$ cat config.mk
export PLATFORM = ihp-sg13g2
export DESIGN_NAME = present_decrypt
export DESIGN_NICKNAME = d
export VERILOG_FILES = /design/src/rtl/present_decrypt.sv
export SDC_FILE = /design/constraint.sdc
export NUM_CORES = 1
export LEC_CHECK = 0
export BUFFER_PORTS_ARGS = -buffer_cell sg13g2_buf_4
export CAP_MARGIN = 5
export CORE_UTILIZATION = 55
export CTS_BUF_LIST = sg13g2_buf_4
export CTS_CLUSTER_SIZE = 4
export DETAILED_ROUTE_END_ITERATION = 12
export PLACE_DENSITY = 0.76
export RECOVER_POWER = 50
export SYNTH_ARGS = -nofsm -noshare
export SYNTH_HDL_FRONTEND = slang
export SYNTH_SLANG_ARGS = --single-unit
$ cat constraint.sdc
create_clock -name clk -period 8 [get_ports clk]
set_input_delay 0.8 -clock clk [delete_from_list [all_inputs] [get_ports clk]]
set_output_delay 0.8 -clock clk [all_outputs]
set_load 0.03 [all_outputs]
$ cat src/rtl/present_decrypt.sv
// PRESENT-80 decryption core: forward key expansion to K32, then 31
// inverse rounds at one round per clock; plaintext returned as two words.
module present_decrypt #(
  parameter int NROUNDS = 31
) (
  input  logic        clk,
  input  logic        rst,
  input  logic [79:0] key,
  input  logic [31:0] din,
  input  logic        din_valid,
  output logic        din_ready,
  output logic [31:0] dout,
  output logic        done1,
  output logic        done2,
  output logic [3:0]  state
);

  localparam logic [4:0] LAST_RC = 5'(NROUNDS);

  typedef enum logic [3:0] {
    IDLE    = 4'd0,
    LOAD_LO = 4'd1,
    KEYEXP  = 4'd2,
    ROUND   = 4'd3,
    FINAL   = 4'd4,
    OUT_HI  = 4'd5,
    OUT_LO  = 4'd6
  } state_t;

  state_t      cur, nxt;
  logic [63:0] ct, st, pt;
  logic [79:0] kreg;
  logic [4:0]  rc;
  logic        accept_hi, accept_lo;

  function automatic logic [3:0] sbox(input logic [3:0] x);
    logic [63:0] t;
    t = 64'hC56B90AD3EF84712;
    return t[4*(15-int'(x)) +: 4];
  endfunction

  function automatic logic [3:0] inv_sbox(input logic [3:0] x);
    logic [63:0] t;
    t = 64'h5EF8C12DB463079A;
    return t[4*(15-int'(x)) +: 4];
  endfunction

  function automatic logic [63:0] inv_sbox_layer(input logic [63:0] x);
    logic [63:0] y;
    for (int i = 0; i < 16; i++)
      y[4*i +: 4] = inv_sbox(x[4*i +: 4]);
    return y;
  endfunction

  // P sends bit i to 16*i mod 63, so output bit i is pulled from there
  function automatic logic [63:0] inv_perm(input logic [63:0] x);
    logic [63:0] y;
    for (int i = 0; i < 63; i++)
      y[i] = x[(16*i) % 63];
    y[63] = x[63];
    return y;
  endfunction

  function automatic logic [79:0] key_fwd(
    input logic [79:0] k,
    input logic [4:0]  c
  );
    logic [79:0] r;
    r = {k[18:0], k[79:19]};
    r[79:76] = sbox(r[79:76]);
    r[19:15] = r[19:15] ^ c;
    return r;
  endfunction

  function automatic logic [79:0] key_inv(
    input logic [79:0] k,
    input logic [4:0]  c
  );
    logic [79:0] r;
    r = k;
    r[19:15] = r[19:15] ^ c;
    r[79:76] = inv_sbox(r[79:76]);
    return {r[60:0], r[79:61]};
  endfunction

  assign state = cur;

  always_ff @(posedge clk or posedge rst) begin
    if (rst) cur <= IDLE;
    else     cur <= nxt;
  end

  always_comb begin
    nxt       = cur;
    din_ready = 1'b0;
    accept_hi = 1'b0;
    accept_lo = 1'b0;
    unique case (cur)
      IDLE: begin
        din_ready = 1'b1;
        if (din_valid) begin
          accept_hi = 1'b1;
          nxt       = LOAD_LO;
        end
      end
      LOAD_LO: begin
        din_ready = 1'b1;
        if (din_valid) begin
          accept_lo = 1'b1;
          nxt       = KEYEXP;
        end
      end
      KEYEXP:  if (rc == LAST_RC) nxt = ROUND;
      ROUND:   if (rc == 5'd1) nxt = FINAL;
      FINAL:   nxt = OUT_HI;
      OUT_HI:  nxt = OUT_LO;
      OUT_LO:  nxt = IDLE;
      default: nxt = IDLE;
    endcase
  end

  always_ff @(posedge clk or posedge rst) begin
    if (rst) begin
      ct    <= '0;
      st    <= '0;
      pt    <= '0;
      kreg  <= '0;
      rc    <= '0;
      dout  <= '0;
      done1 <= 1'b0;
      done2 <= 1'b0;
    end else begin
      done1 <= 1'b0;
      done2 <= 1'b0;
      unique case (cur)
        IDLE: begin
          if (accept_hi) begin
            ct[63:32] <= din;
            kreg      <= key;
          end
        end
        LOAD_LO: begin
          if (accept_lo) begin
            ct[31:0] <= din;
            rc       <= 5'd1;
          end
        end
        KEYEXP: begin
          kreg <= key_fwd(kreg, rc);
          if (rc == LAST_RC) begin
            rc <= LAST_RC;
            st <= ct;
          end else begin
            rc <= rc + 5'd1;
          end
        end
        ROUND: begin
          st   <= inv_sbox_layer(inv_perm(st ^ kreg[79:16]));
          kreg <= key_inv(kreg, rc);
          rc   <= rc - 5'd1;
        end
        FINAL: pt <= st ^ kreg[79:16];
        OUT_HI: begin
          dout  <= pt[63:32];
          done1 <= 1'b1;
        end
        OUT_LO: begin
          dout  <= pt[31:0];
          done2 <= 1'b1;
        end
        default: ;
      endcase
    end
  end

endmodule

==> reports/results.tsv, run 1 <==
stage	metric	value	unit
yosys	FF+latch count, synth	314	
floorplan	# Taps	0	
drt	vias per std cell	6.86	
floorplan	Die X-Extent	280	um
clock_network	CTS Root Cell	buf_4	
worst_setup_path	arrival time at the worst endpoint	2680	ps
drt	per-cell routed wire length	33.5	um
worst_setup_path	CP most frequent cell	buf_1	
cells_and_area	nets@finish	2290	
grt	largest net degree at the start of global routing	17	
yosys	cell area after synthesis	0.0330	sq mm
cells_and_area	Layout Area Growth over Synthesis	6.48	%
grt	GRT Metal2 Usage	28.0	%
grt	first-pass GRT wire length	108000	um
sta	setup TNS	0	ps
cells_and_area	diode count	0	
drt	Iter 0 DRT Violations	1005	
drt	Pre-antenna DRT Iters	5	
yosys	syn_area_per_cell	17.0	sq um
worst_setup_path	Largest stage delay, worst path	310	ps
cells_and_area	commonest non-fill, non-tap cell in the layout	dfrbpq_1	
worst_setup_path	slowest CP cell	nor2b_1	
floorplan	Placement Rows	64	
clock_network	Setup Buffers After CTS	0	
min_path	critical hold path startpoint	pt[24]	
sta	Fin. Hold Viols	0	
clock_network	post-cts resize count	0	
yosys	sequential share of the synthesized area	46.6	%
placed_design	Final GP Congestion	0.528	
yosys	ys flop type	dfrbpq_1	
sta	Final min period	2380	ps
worst_setup_path	required time worst endpoint	8300	ps
worst_setup_path	reg-to-reg startpoint	state[1]	
run	max cap viols	0	
worst_setup_path	CP top delay family	buffers and inverters	
floorplan	Starting Density	55.8	%
clock_network	hold buffer count at CTS	0	
grt	GR Util All Layers	12.0	%
sta	final setup skew	27.2	ps
sta	RSZ-0062 raised after global routing	false	
worst_setup_path	critical path class	flop to flop	
cells_and_area	Reg area	0.0154	sq mm
grt	GR Util Metal4	0.751	%
clock_network	CTS tree	built	
yosys	synth warn	1	
sta	Final Cycle Share	29.7	%
clock_network	latest clock arrival within the worst-skew pair	450	ps
worst_setup_path	critical-path cell list	nor2b_1 > buf_1 > nand3_1 > nor2_2 > buf_1 > buf_1 > buf_1 > buf_1 > a22oi_1 > o21ai_1	
placed_design	hpwl dp	58000	um
cells_and_area	most frequent cells in the layout	314 x dfrbpq_1, 279 x a21oi_1, 246 x buf_1	
yosys	Mapped Cells	1945	
clock_network	TritonCTS buffer count	96	
sta	Slew headroom	72.4	%
clock_network	CTS H-tree depth	4	
cells_and_area	fill count	3054	
yosys	post-synth cell types	35	
drt	DRC	0	
worst_setup_path	maximum fanout along the worst path	8	
sta	Worst Tran Pin Value	692	ps
grt	GR peak layer	Metal2	
drt	final antenna-violating net count	0	
grt	vias in the first global route	14800	
sta	final slew viol count	0	
placed_design	PortBufs	152	
sta	Final setup viols	0	
sta	fmax	0.421	GHz
yosys	Mapped Nets	2060	
worst_setup_path	Worst Path Buf+Inv	5	
floorplan	CORE AREA	0.0592	sq mm
grt	Metal3 GRT Util	20.1	%
grt	grt total ovfl	0	
min_path	worst hold path class	flop to flop	
worst_setup_path	Worst Setup SP	state[1]	
floorplan	die height	280	um
status	failing checks	max-fanout violations	
grt	initial antenna violation count	0	
floorplan	I/O pins	154	
drt	total number of vias	14900	
worst_setup_path	crit path capture type	flop	
cells_and_area	multi-input logic area	0.0148	sq mm
cells_and_area	share of layout cells above drive strength 1	9.88	%
clock_network	CTS sink count	314	
status	outcome	finished, violations left	
sta	max-fanout violation count	1	
clock_network	Worst-path clk slew	40	ps
worst_setup_path	CP startpoint kind	flop	
drt	Post-Route WL	72800	um
clock_network	Clock Tree Buf Depth	3	
floorplan	full die area	0.0784	sq mm
area by class of cell:
| class | instances | share of cell area [%] |
|---|---|---|
| repair buffers | 363 | 9.90 |
| clock buffers | 97 | 4.00 |
| tie cells | 1 | 0.0206 |
| clock inverters | 2 | 0.0310 |
| flip-flops and latches | 314 | 43.7 |
| multi-input cells | 1385 | 42.1 |
| inverters | 14 | 0.217 |
worst reg2reg max path, stage by stage (launching register included):
cell      delay, ps
dfrbpq_1        200
nor2b_1         310
buf_1           250
nand3_1         250
nor2_2          200
buf_1           210
buf_1           210
buf_1           200
buf_1           220
a22oi_1         130
o21ai_1          50
cell usage after synthesis, types with 4 or more instances:
cell,instances,area share [%]
mux2_1,152,8.4
inv_1,13,0.21
a21oi_1,279,7.7
xor2_1,58,2.5
nand4_1,15,0.49
xnor2_1,133,5.8
nor3_1,28,0.77
nand3_1,69,1.9
nand2_1,104,2.3
nor2b_1,12,0.33
a21o_1,4,0.15
buf_2,98,2.7
nor2_1,171,3.8
buf_4,20,0.88
buf_16,9,1.2
a221oi_1,21,0.92
buf_8,25,1.8
a22oi_1,68,2.2
and2_1,117,3.2
nand2b_1,10,0.27
buf_1,79,1.7
dfrbpq_1,314,47
o21ai_1,130,3.6
per-stage QoR:
stage / hold slack [ps] / worst slack, ps / utilization [%] / std cells / area [sq um]
after global placement: 277 / 5500 / 57.4 / 2077 / 34000
final: 286 / 5620 / 59.4 / 2176 / 35200
after detailed placement: 278 / 5440 / 57.4 / 2077 / 34000
after global routing: 303 / 5510 / 59.4 / 2176 / 35200
after CTS: 289 / 5800 / 59.8 / 2176 / 35400
after floorplan: 262 / 1700 / - / 1945 / 33000
registers in the layout (all words and copies together) (netlist names):
signal,cells
state,3
dout,32
done1,1
pt,64
st,64
rc,5
ct,64
done2,1
kreg,80
layer usage:
layer   vias to the layer above  wire length (um)
Metal1                     7338                 -
Metal2                     6966             34400
Metal3                      610             33700
Metal4                       14              4560
Metal5                        -               183
worst paths after layout:
| kind | to | slack (ps) | cells after the start |
|---|---|---|---|
| max | st[48] | 5620 | 10 |
| max reg2reg | st[48] | 5620 | 10 |
| min in group asynchronous | ct[62] | 840 | 2 |
| min | dout[24] | 290 | 2 |
| max in group asynchronous | dout[8] | 5710 | 8 |
| min reg2reg | dout[24] | 290 | 2 |
cell families after synthesis:
family | after synthesis | synth area share, %
AND/OR/NAND/NOR | 540 | 13.5
AO/OA/AOI/OAI | 502 | 14.5
flip-flops | 314 | 46.6
buffers and inverters | 245 | 8.58
XOR/XNOR | 191 | 8.39
multiplexers | 152 | 8.35
other | 1 | 0.0220
Power of run 1 is not shown: default switching activity piles up to over one toggle a cycle in this logic, so the estimate is an artifact.
==> run 2, diff against run 1 <==
--- a/config.mk
+++ b/config.mk
@@ -11,7 +11,7 @@
 export CTS_BUF_LIST = sg13g2_buf_4
 export CTS_CLUSTER_SIZE = 4
 export DETAILED_ROUTE_END_ITERATION = 12
-export PLACE_DENSITY = 0.76
+export PLACE_DENSITY = 0.79
 export RECOVER_POWER = 50
 export SYNTH_ARGS = -nofsm -noshare
 export SYNTH_HDL_FRONTEND = slang
==> constraint.sdc (replaced) <==
create_clock -name clk -period 2 [get_ports clk]
set_input_delay 0.2 -clock clk [delete_from_list [all_inputs] [get_ports clk]]
set_output_delay 0.2 -clock clk [all_outputs]
set_load 0.03 [all_outputs]
==> run 2 against run 1 <==
Net effect:
- the flow still finishes with violations (max-fanout violations)
- count of clock-buffer cells in the layout unchanged
- global-route usage rose by 0.33 points
- setup slack worse by 5300 ps
- wire length is 2.9% higher
==> reports/results.tsv, run 2 (synthesis gave the netlist of run 1 again) <==
stage	metric	value	unit
status	outcome	finished, violations left	
status	failing checks	max-fanout violations	
placed_design	Final GP Congestion	0.542	
cells_and_area	max reg flops	80	
drt	Metal2 wire length	35100	um
placed_design	PortBufs	152	
sta	Worst Tran Pin Value	558	ps
sta	max-fanout violation count	1	
grt	initial antenna violation count	0	
drt	Post-Route WL	74900	um
placed_design	hpwl dp	59800	um
min_path	critical hold path startpoint	key[76]	
sta	Final setup viols	0	
worst_setup_path	R2R Path End	kreg[6]	
drt	per-cell routed wire length	33.3	um
floorplan	# Taps	0	
worst_setup_path	CP most frequent cell	nor2_1	
clock_network	CTS Root Cell	buf_4	
worst_setup_path	required time worst endpoint	2300	ps
floorplan	Placement Rows	64	
sta	Slew headroom	77.7	%
sta	Final min period	1700	ps
sta	final setup skew	18.8	ps
run	max cap viols	0	
sta	Final Cycle Share	85.0	%
min_path	worst hold path class	primary input to flop	
grt	first-pass GRT wire length	112000	um
grt	GR Util All Layers	12.3	%
worst_setup_path	r2r setup slk	300	ps
cells_and_area	commonest non-fill, non-tap cell in the layout	dfrbpq_1	
sta	RSZ-0062 raised after global routing	false	
drt	total number of vias	15400	
worst_setup_path	slowest CP cell	nor2_1	
worst_setup_path	arrival time at the worst endpoint	2000	ps
floorplan	I/O pins	154	
worst_setup_path	Largest stage delay, worst path	270	ps
cells_and_area	share of layout cells above drive strength 1	11.1	%
clock_network	CTS H-tree depth	4	
drt	Metal3 wire len	34500	um
placed_design	dpl cell area	0.0344	sq mm
clock_network	Worst-path clk slew	40	ps
cells_and_area	Layout Area Growth over Synthesis	9.66	%
floorplan	CORE AREA	0.0592	sq mm
sta	setup TNS	0	ps
drt	Iter 0 DRT Violations	1036	
worst_setup_path	critical-path cell list	buf_2 > nor2b_1 > nor2_1 > nor2_1 > buf_4 > buf_1 > mux2_1	
clock_network	latest clock arrival within the worst-skew pair	440	ps
worst_setup_path	Worst R2R Path Depth	7	
drt	final antenna-violating net count	0	
placed_design	Post-Place Cells	2116	
worst_setup_path	Worst Path Buf+Inv	3	
floorplan	full die area	0.0784	sq mm
cells_and_area	Finished Cell Area	0.0362	sq mm
sta	Fin. Hold Viols	0	
drt	DRC	0	
floorplan	Starting Density	55.8	%
grt	vias in the first global route	15200	
clock_network	Clock Tree Buf Depth	3	
cells_and_area	diode count	0	
sta	fmax	0.588	GHz
clock_network	CTS sink count	314	
worst_setup_path	maximum fanout along the worst path	8	
sta	WHS	33.0	ps
drt	Pre-antenna DRT Iters	5	
worst_setup_path	CP top delay family	buffers and inverters	
worst_setup_path	critical path class	flop to flop	
sta	final slew viol count	0	
min_path	Hold Crit Depth	5	
grt	grt total ovfl	0	
cells_and_area	Top reg by flops	kreg	
drt	DR WL Metal4	5300	um
grt	largest net degree at the start of global routing	17	
worst_setup_path	reg-to-reg startpoint	state[0]	
worst_setup_path	CP startpoint kind	flop	
cells_and_area	most frequent cells in the layout	314 x dfrbpq_1, 279 x a21oi_1, 254 x buf_1	
clock_network	CTS tree	built	
floorplan	Die X-Extent	280	um
drt	vias per std cell	6.84	
floorplan	die height	280	um
worst_setup_path	Worst Setup SP	state[0]	
clock_network	TritonCTS buffer count	96	
cells_and_area	final cell count without fillers	2250	
min_path	hold path endpoint	kreg[76]	
worst_setup_path	crit path capture type	flop	
clock_network	post-cts resize count	0	
cells_and_area	nets@finish	2364	
-- run 2: changes by cell type in the layout (fill, tap and decap cells not counted) --
cell	previous run	this run
nor2b_1	13	12
and2_2	0	1
buf_8	0	2
and2_1	118	117
buf_4	213	231
inv_1	16	15
dlygate4sd3_1	0	35
buf_1	246	254
nor2b_2	0	1
buf_2	0	11
inv_4	0	1
-- run 2: final cells by class --
class | instances | area, sq um
inverter | 14 | 81.6
timing repair buffer | 437 | 4520
multi-input combinational | 1385 | 14800
tie | 1 | 7.26
clock buffer | 97 | 1410
sequential | 314 | 15400
clock inverter | 2 | 10.9
fill | 2962 | 23000
-- run 2: how the worst max path moves through the flow --
| stage | endpoint | slack [ps] | depth (start not counted) |
|---|---|---|---|
| 6_report | kreg[6] | 300 | 7 |
| 5_1_grt | kreg[7] | 220 | 7 |
| 4_1_cts | kreg[6] | 360 | 7 |
| 3_5_place_dp | kreg[46] | 370 | 7 |
| 3_3_place_gp | st[1] | 440 | 6 |
| 2_1_floorplan | ct[0] | 220 | 1 |
-- run 2: metrics by stage --
step | worst slack (ps) | util (%)
after global placement | 439 | 58.1
after CTS | 355 | 61.5
after floorplan | 225 | -
final | 299 | 61.2
after global routing | 219 | 61.2
after detailed placement | 374 | 58.1
-- run 2: metal layers --
layer	global-route usage (%)	vias up	part of all wire, %
Metal5	0	-	0.11
Metal4	0.866	10	7.1
Metal3	20.4	689	46
Metal2	29.0	7205	47
Metal1	-	7493	-
-- run 2: what timing repair did --
| item | CTS | global route |
|---|---|---|
| setup buffers | 0 | 0 |
| endpoints found under the hold margin | 66 | 0 |
| hold buffers | 35 | 0 |
-- run 2: worst register-to-register path, delay by kind of cell (launching register included) --
kind,cells,stage delay (ps)
and+or+nand+nor,3,480
buffers and inverters,3,640
muxes,1,220
DFF,1,230
Power of run 2 is left out for the same reason.
==> run 3, diff against run 2 <==
--- a/config.mk
+++ b/config.mk
@@ -5,14 +5,17 @@
 export SDC_FILE = /design/constraint.sdc
 export NUM_CORES = 1
 export LEC_CHECK = 0
+export ABC_AREA = 1
 export BUFFER_PORTS_ARGS = -buffer_cell sg13g2_buf_4
 export CAP_MARGIN = 5
 export CORE_UTILIZATION = 55
 export CTS_BUF_LIST = sg13g2_buf_4
+export CTS_CLUSTER_DIAMETER = 80
 export CTS_CLUSTER_SIZE = 4
 export DETAILED_ROUTE_END_ITERATION = 12
 export PLACE_DENSITY = 0.79
 export RECOVER_POWER = 50
+export REMOVE_ABC_BUFFERS = 1
 export SYNTH_ARGS = -nofsm -noshare
 export SYNTH_HDL_FRONTEND = slang
 export SYNTH_SLANG_ARGS = --single-unit
==> run 3 against run 2 <==
Net effect:
- design area increased by 1.4%
- maximum frequency down 2.0%
- sequential cell count stayed put
- count of clock-buffer cells in the layout stayed put
- critical path type unchanged
- the run still ends with max-fanout violations unresolved
- cell count is 14% higher
- wire length grew 5.3%
- via count up 11%
==> reports/results.tsv, run 3 <==
stage	metric	value	unit
status	outcome	finished, violations left	
status	failing checks	max-fanout violations	
yosys	post-synth cell types	30	
sta	max-fanout violation count	1	
cells_and_area	max reg flops	80	
worst_setup_path	critical path class	flop to flop	
sta	Final min period	1740	ps
yosys	syn_area_per_cell	14.6	sq um
yosys	cell area after synthesis	0.0321	sq mm
yosys	simple-gate portion of the synthesized area	17.3	%
cells_and_area	Layout Area Growth over Synthesis	14.6	%
yosys	synth top area cells	dfrbpq_1 48%, nand2_1 9.9%, o21ai_1 5.7%, a21oi_1 5.5%, a22oi_1 4.8%	
yosys	ys flop type	dfrbpq_1	
cells_and_area	diode count	0	
yosys	main combinational cell family by area after synthesis	compound AO/OA/AOI/OAI gates	
yosys	share of the synthesized area in the top cell type	48.0	%
yosys	Mapped Cells	2203	
cells_and_area	Top reg by flops	kreg	
floorplan	die height	276	um
sta	final setup skew	27.2	ps
clock_network	Worst-path clk slew	40	ps
cells_and_area	Util after Layout	64.0	%
yosys	largest area contributor in the netlist	dfrbpq_1	
drt	Pre-antenna DRT Iters	4	
run	max cap viols	0	
cells_and_area	Finished Cell Area	0.0367	sq mm
clock_network	CTS sink count	314	
drt	Iter 0 DRT Violations	1490	
clock_network	Setup Buffers After CTS	0	
worst_setup_path	r2r setup slk	260	ps
clock_network	CTS H-tree depth	4	
worst_setup_path	CP startpoint kind	flop	
floorplan	I/O pins	154	
drt	Post-Route WL	78900	um
worst_setup_path	required time worst endpoint	2290	ps
floorplan	Placement Rows	63	
floorplan	Starting Density	55.9	%
sta	Final Cycle Share	86.8	%
sta	Slew headroom	80.8	%
grt	first-pass GRT wire length	117000	um
cells_and_area	commonest non-fill, non-tap cell in the layout	nand2_1	
clock_network	post-cts resize count	0	
floorplan	CORE AREA	0.0574	sq mm
clock_network	CTS Root Cell	buf_4	
sta	final slew viol count	0	
yosys	xor/xnor share of the synthesized area	5.07	%
cells_and_area	nets@finish	2687	
yosys	synth warn	1	
worst_setup_path	maximum fanout along the worst path	8	
floorplan	full die area	0.0764	sq mm
sta	RSZ-0062 raised after global routing	false	
grt	grt total ovfl	0	
sta	Worst Tran Pin Value	481	ps
worst_setup_path	crit path capture type	flop	
placed_design	dpl cell area	0.0340	sq mm
drt	final antenna-violating net count	0	
sta	fmax	0.576	GHz
cells_and_area	share of layout cells above drive strength 1	12.3	%
min_path	worst hold path class	primary input to flop	
yosys	mux share of post-synthesis cell area	0.226	%
placed_design	hpwl dp	61200	um
placed_design	Final GP Congestion	0.528	
clock_network	hold buffer count at CTS	65	
clock_network	TritonCTS buffer count	96	
grt	largest net degree at the start of global routing	17	
floorplan	# Taps	0	
grt	initial antenna violation count	0	
drt	DRC	0	
yosys	Post-synth top cells	436 x nand2_1, 314 x dfrbpq_1, 226 x inv_1, 202 x o21ai_1, 194 x a21oi_1	
yosys	sequential share of the synthesized area	48.0	%
yosys	post-synthesis compound-gate area fraction	18.8	%
sta	Fin. Hold Viols	0	
drt	total number of vias	17100	
grt	GR Util All Layers	13.1	%
clock_network	CTS tree	built	
yosys	FF+latch count, synth	314	
placed_design	PortBufs	152	
cells_and_area	most frequent cells in the layout	436 x nand2_1, 314 x dfrbpq_1, 239 x buf_1	
yosys	top-count cell post-synth	nand2_1	
drt	vias per std cell	6.66	
floorplan	Die X-Extent	276	um
clock_network	Clock Tree Buf Depth	3	
drt	per-cell routed wire length	30.7	um
clock_network	latest clock arrival within the worst-skew pair	450	ps
worst_setup_path	arrival time at the worst endpoint	2030	ps
grt	vias in the first global route	16300	
sta	Final setup viols	0	
[run 3: cell count changes after synthesis, sizes merged, moves of 21 or more]
cell   change
mux2     -148
xor2      -35
a22oi     +75
o21ai     +72
nand3     +24
nand2    +339
xnor2     -44
inv      +224
buf       -23
a21oi     -39
and2     -117
nor3      -21
[run 3: kinds of logic (layout without fill, tap and decap cells)]
| family | count (synthesis) | count (layout) |
|---|---|---|
| AND/OR/NAND/NOR | 726 | 726 |
| AO/OA/AOI/OAI | 600 | 600 |
| buffers and inverters | 446 | 816 |
| flip-flops | 314 | 314 |
| XOR/XNOR | 112 | 112 |
| multiplexers | 4 | 4 |
| other | 1 | 1 |
[run 3: metal layers]
| layer | routed length [um] | vias to the layer above | GRT usage (%) |
|---|---|---|---|
| Metal4 | 7000 | 26 | 1.53 |
| Metal2 | 37300 | 7950 | 31.8 |
| Metal5 | 182 | - | 0 |
| Metal1 | - | 8196 | - |
| Metal3 | 34400 | 959 | 20.5 |
[run 3: area by class of cell]
type / instances / area (sq um)
fill: 2829 / 20600
sequential: 314 / 15400
multi-input combinational: 1442 / 13300
timing repair buffer: 479 / 5340
clock buffer: 97 / 1410
inverter: 238 / 1340
clock inverter: 2 / 10.9
tie: 1 / 7.26
[run 3: metrics by stage]
step                hold slack [ps]  setup WS, ps   TNS, ps  cells
floorplan                       278         -3700  -1808240   1995
finish                         39.6           264         0   2573
CTS                           0.154           315         0   2550
global route                  -4.92           164         0   2573
global placement                288           381         0   2386
detailed placement              294           328         0   2386
[run 3: final timing paths]
kind	start	end	cells after the start
max in group asynchronous	rst	pt[46]	5
worst min register to register	dout[15]	dout[15]	2
worst max register to register	state[0]	dout[6]	8
min in group asynchronous	rst	pt[21]	3
worst max-delay path	state[0]	dout[6]	8
worst min-delay path	key[17]	kreg[17]	3
[run 3: critical path, cell delays in order (launching register included)]
cell and delay, ps:
dfrbpq_1 250, inv_1 130, nor2_1 130, nand2_1 140, inv_4 100, buf_1 280, buf_1 300, a21oi_1 120
o21ai_1 120
Power of run 3 is left out for the same reason.
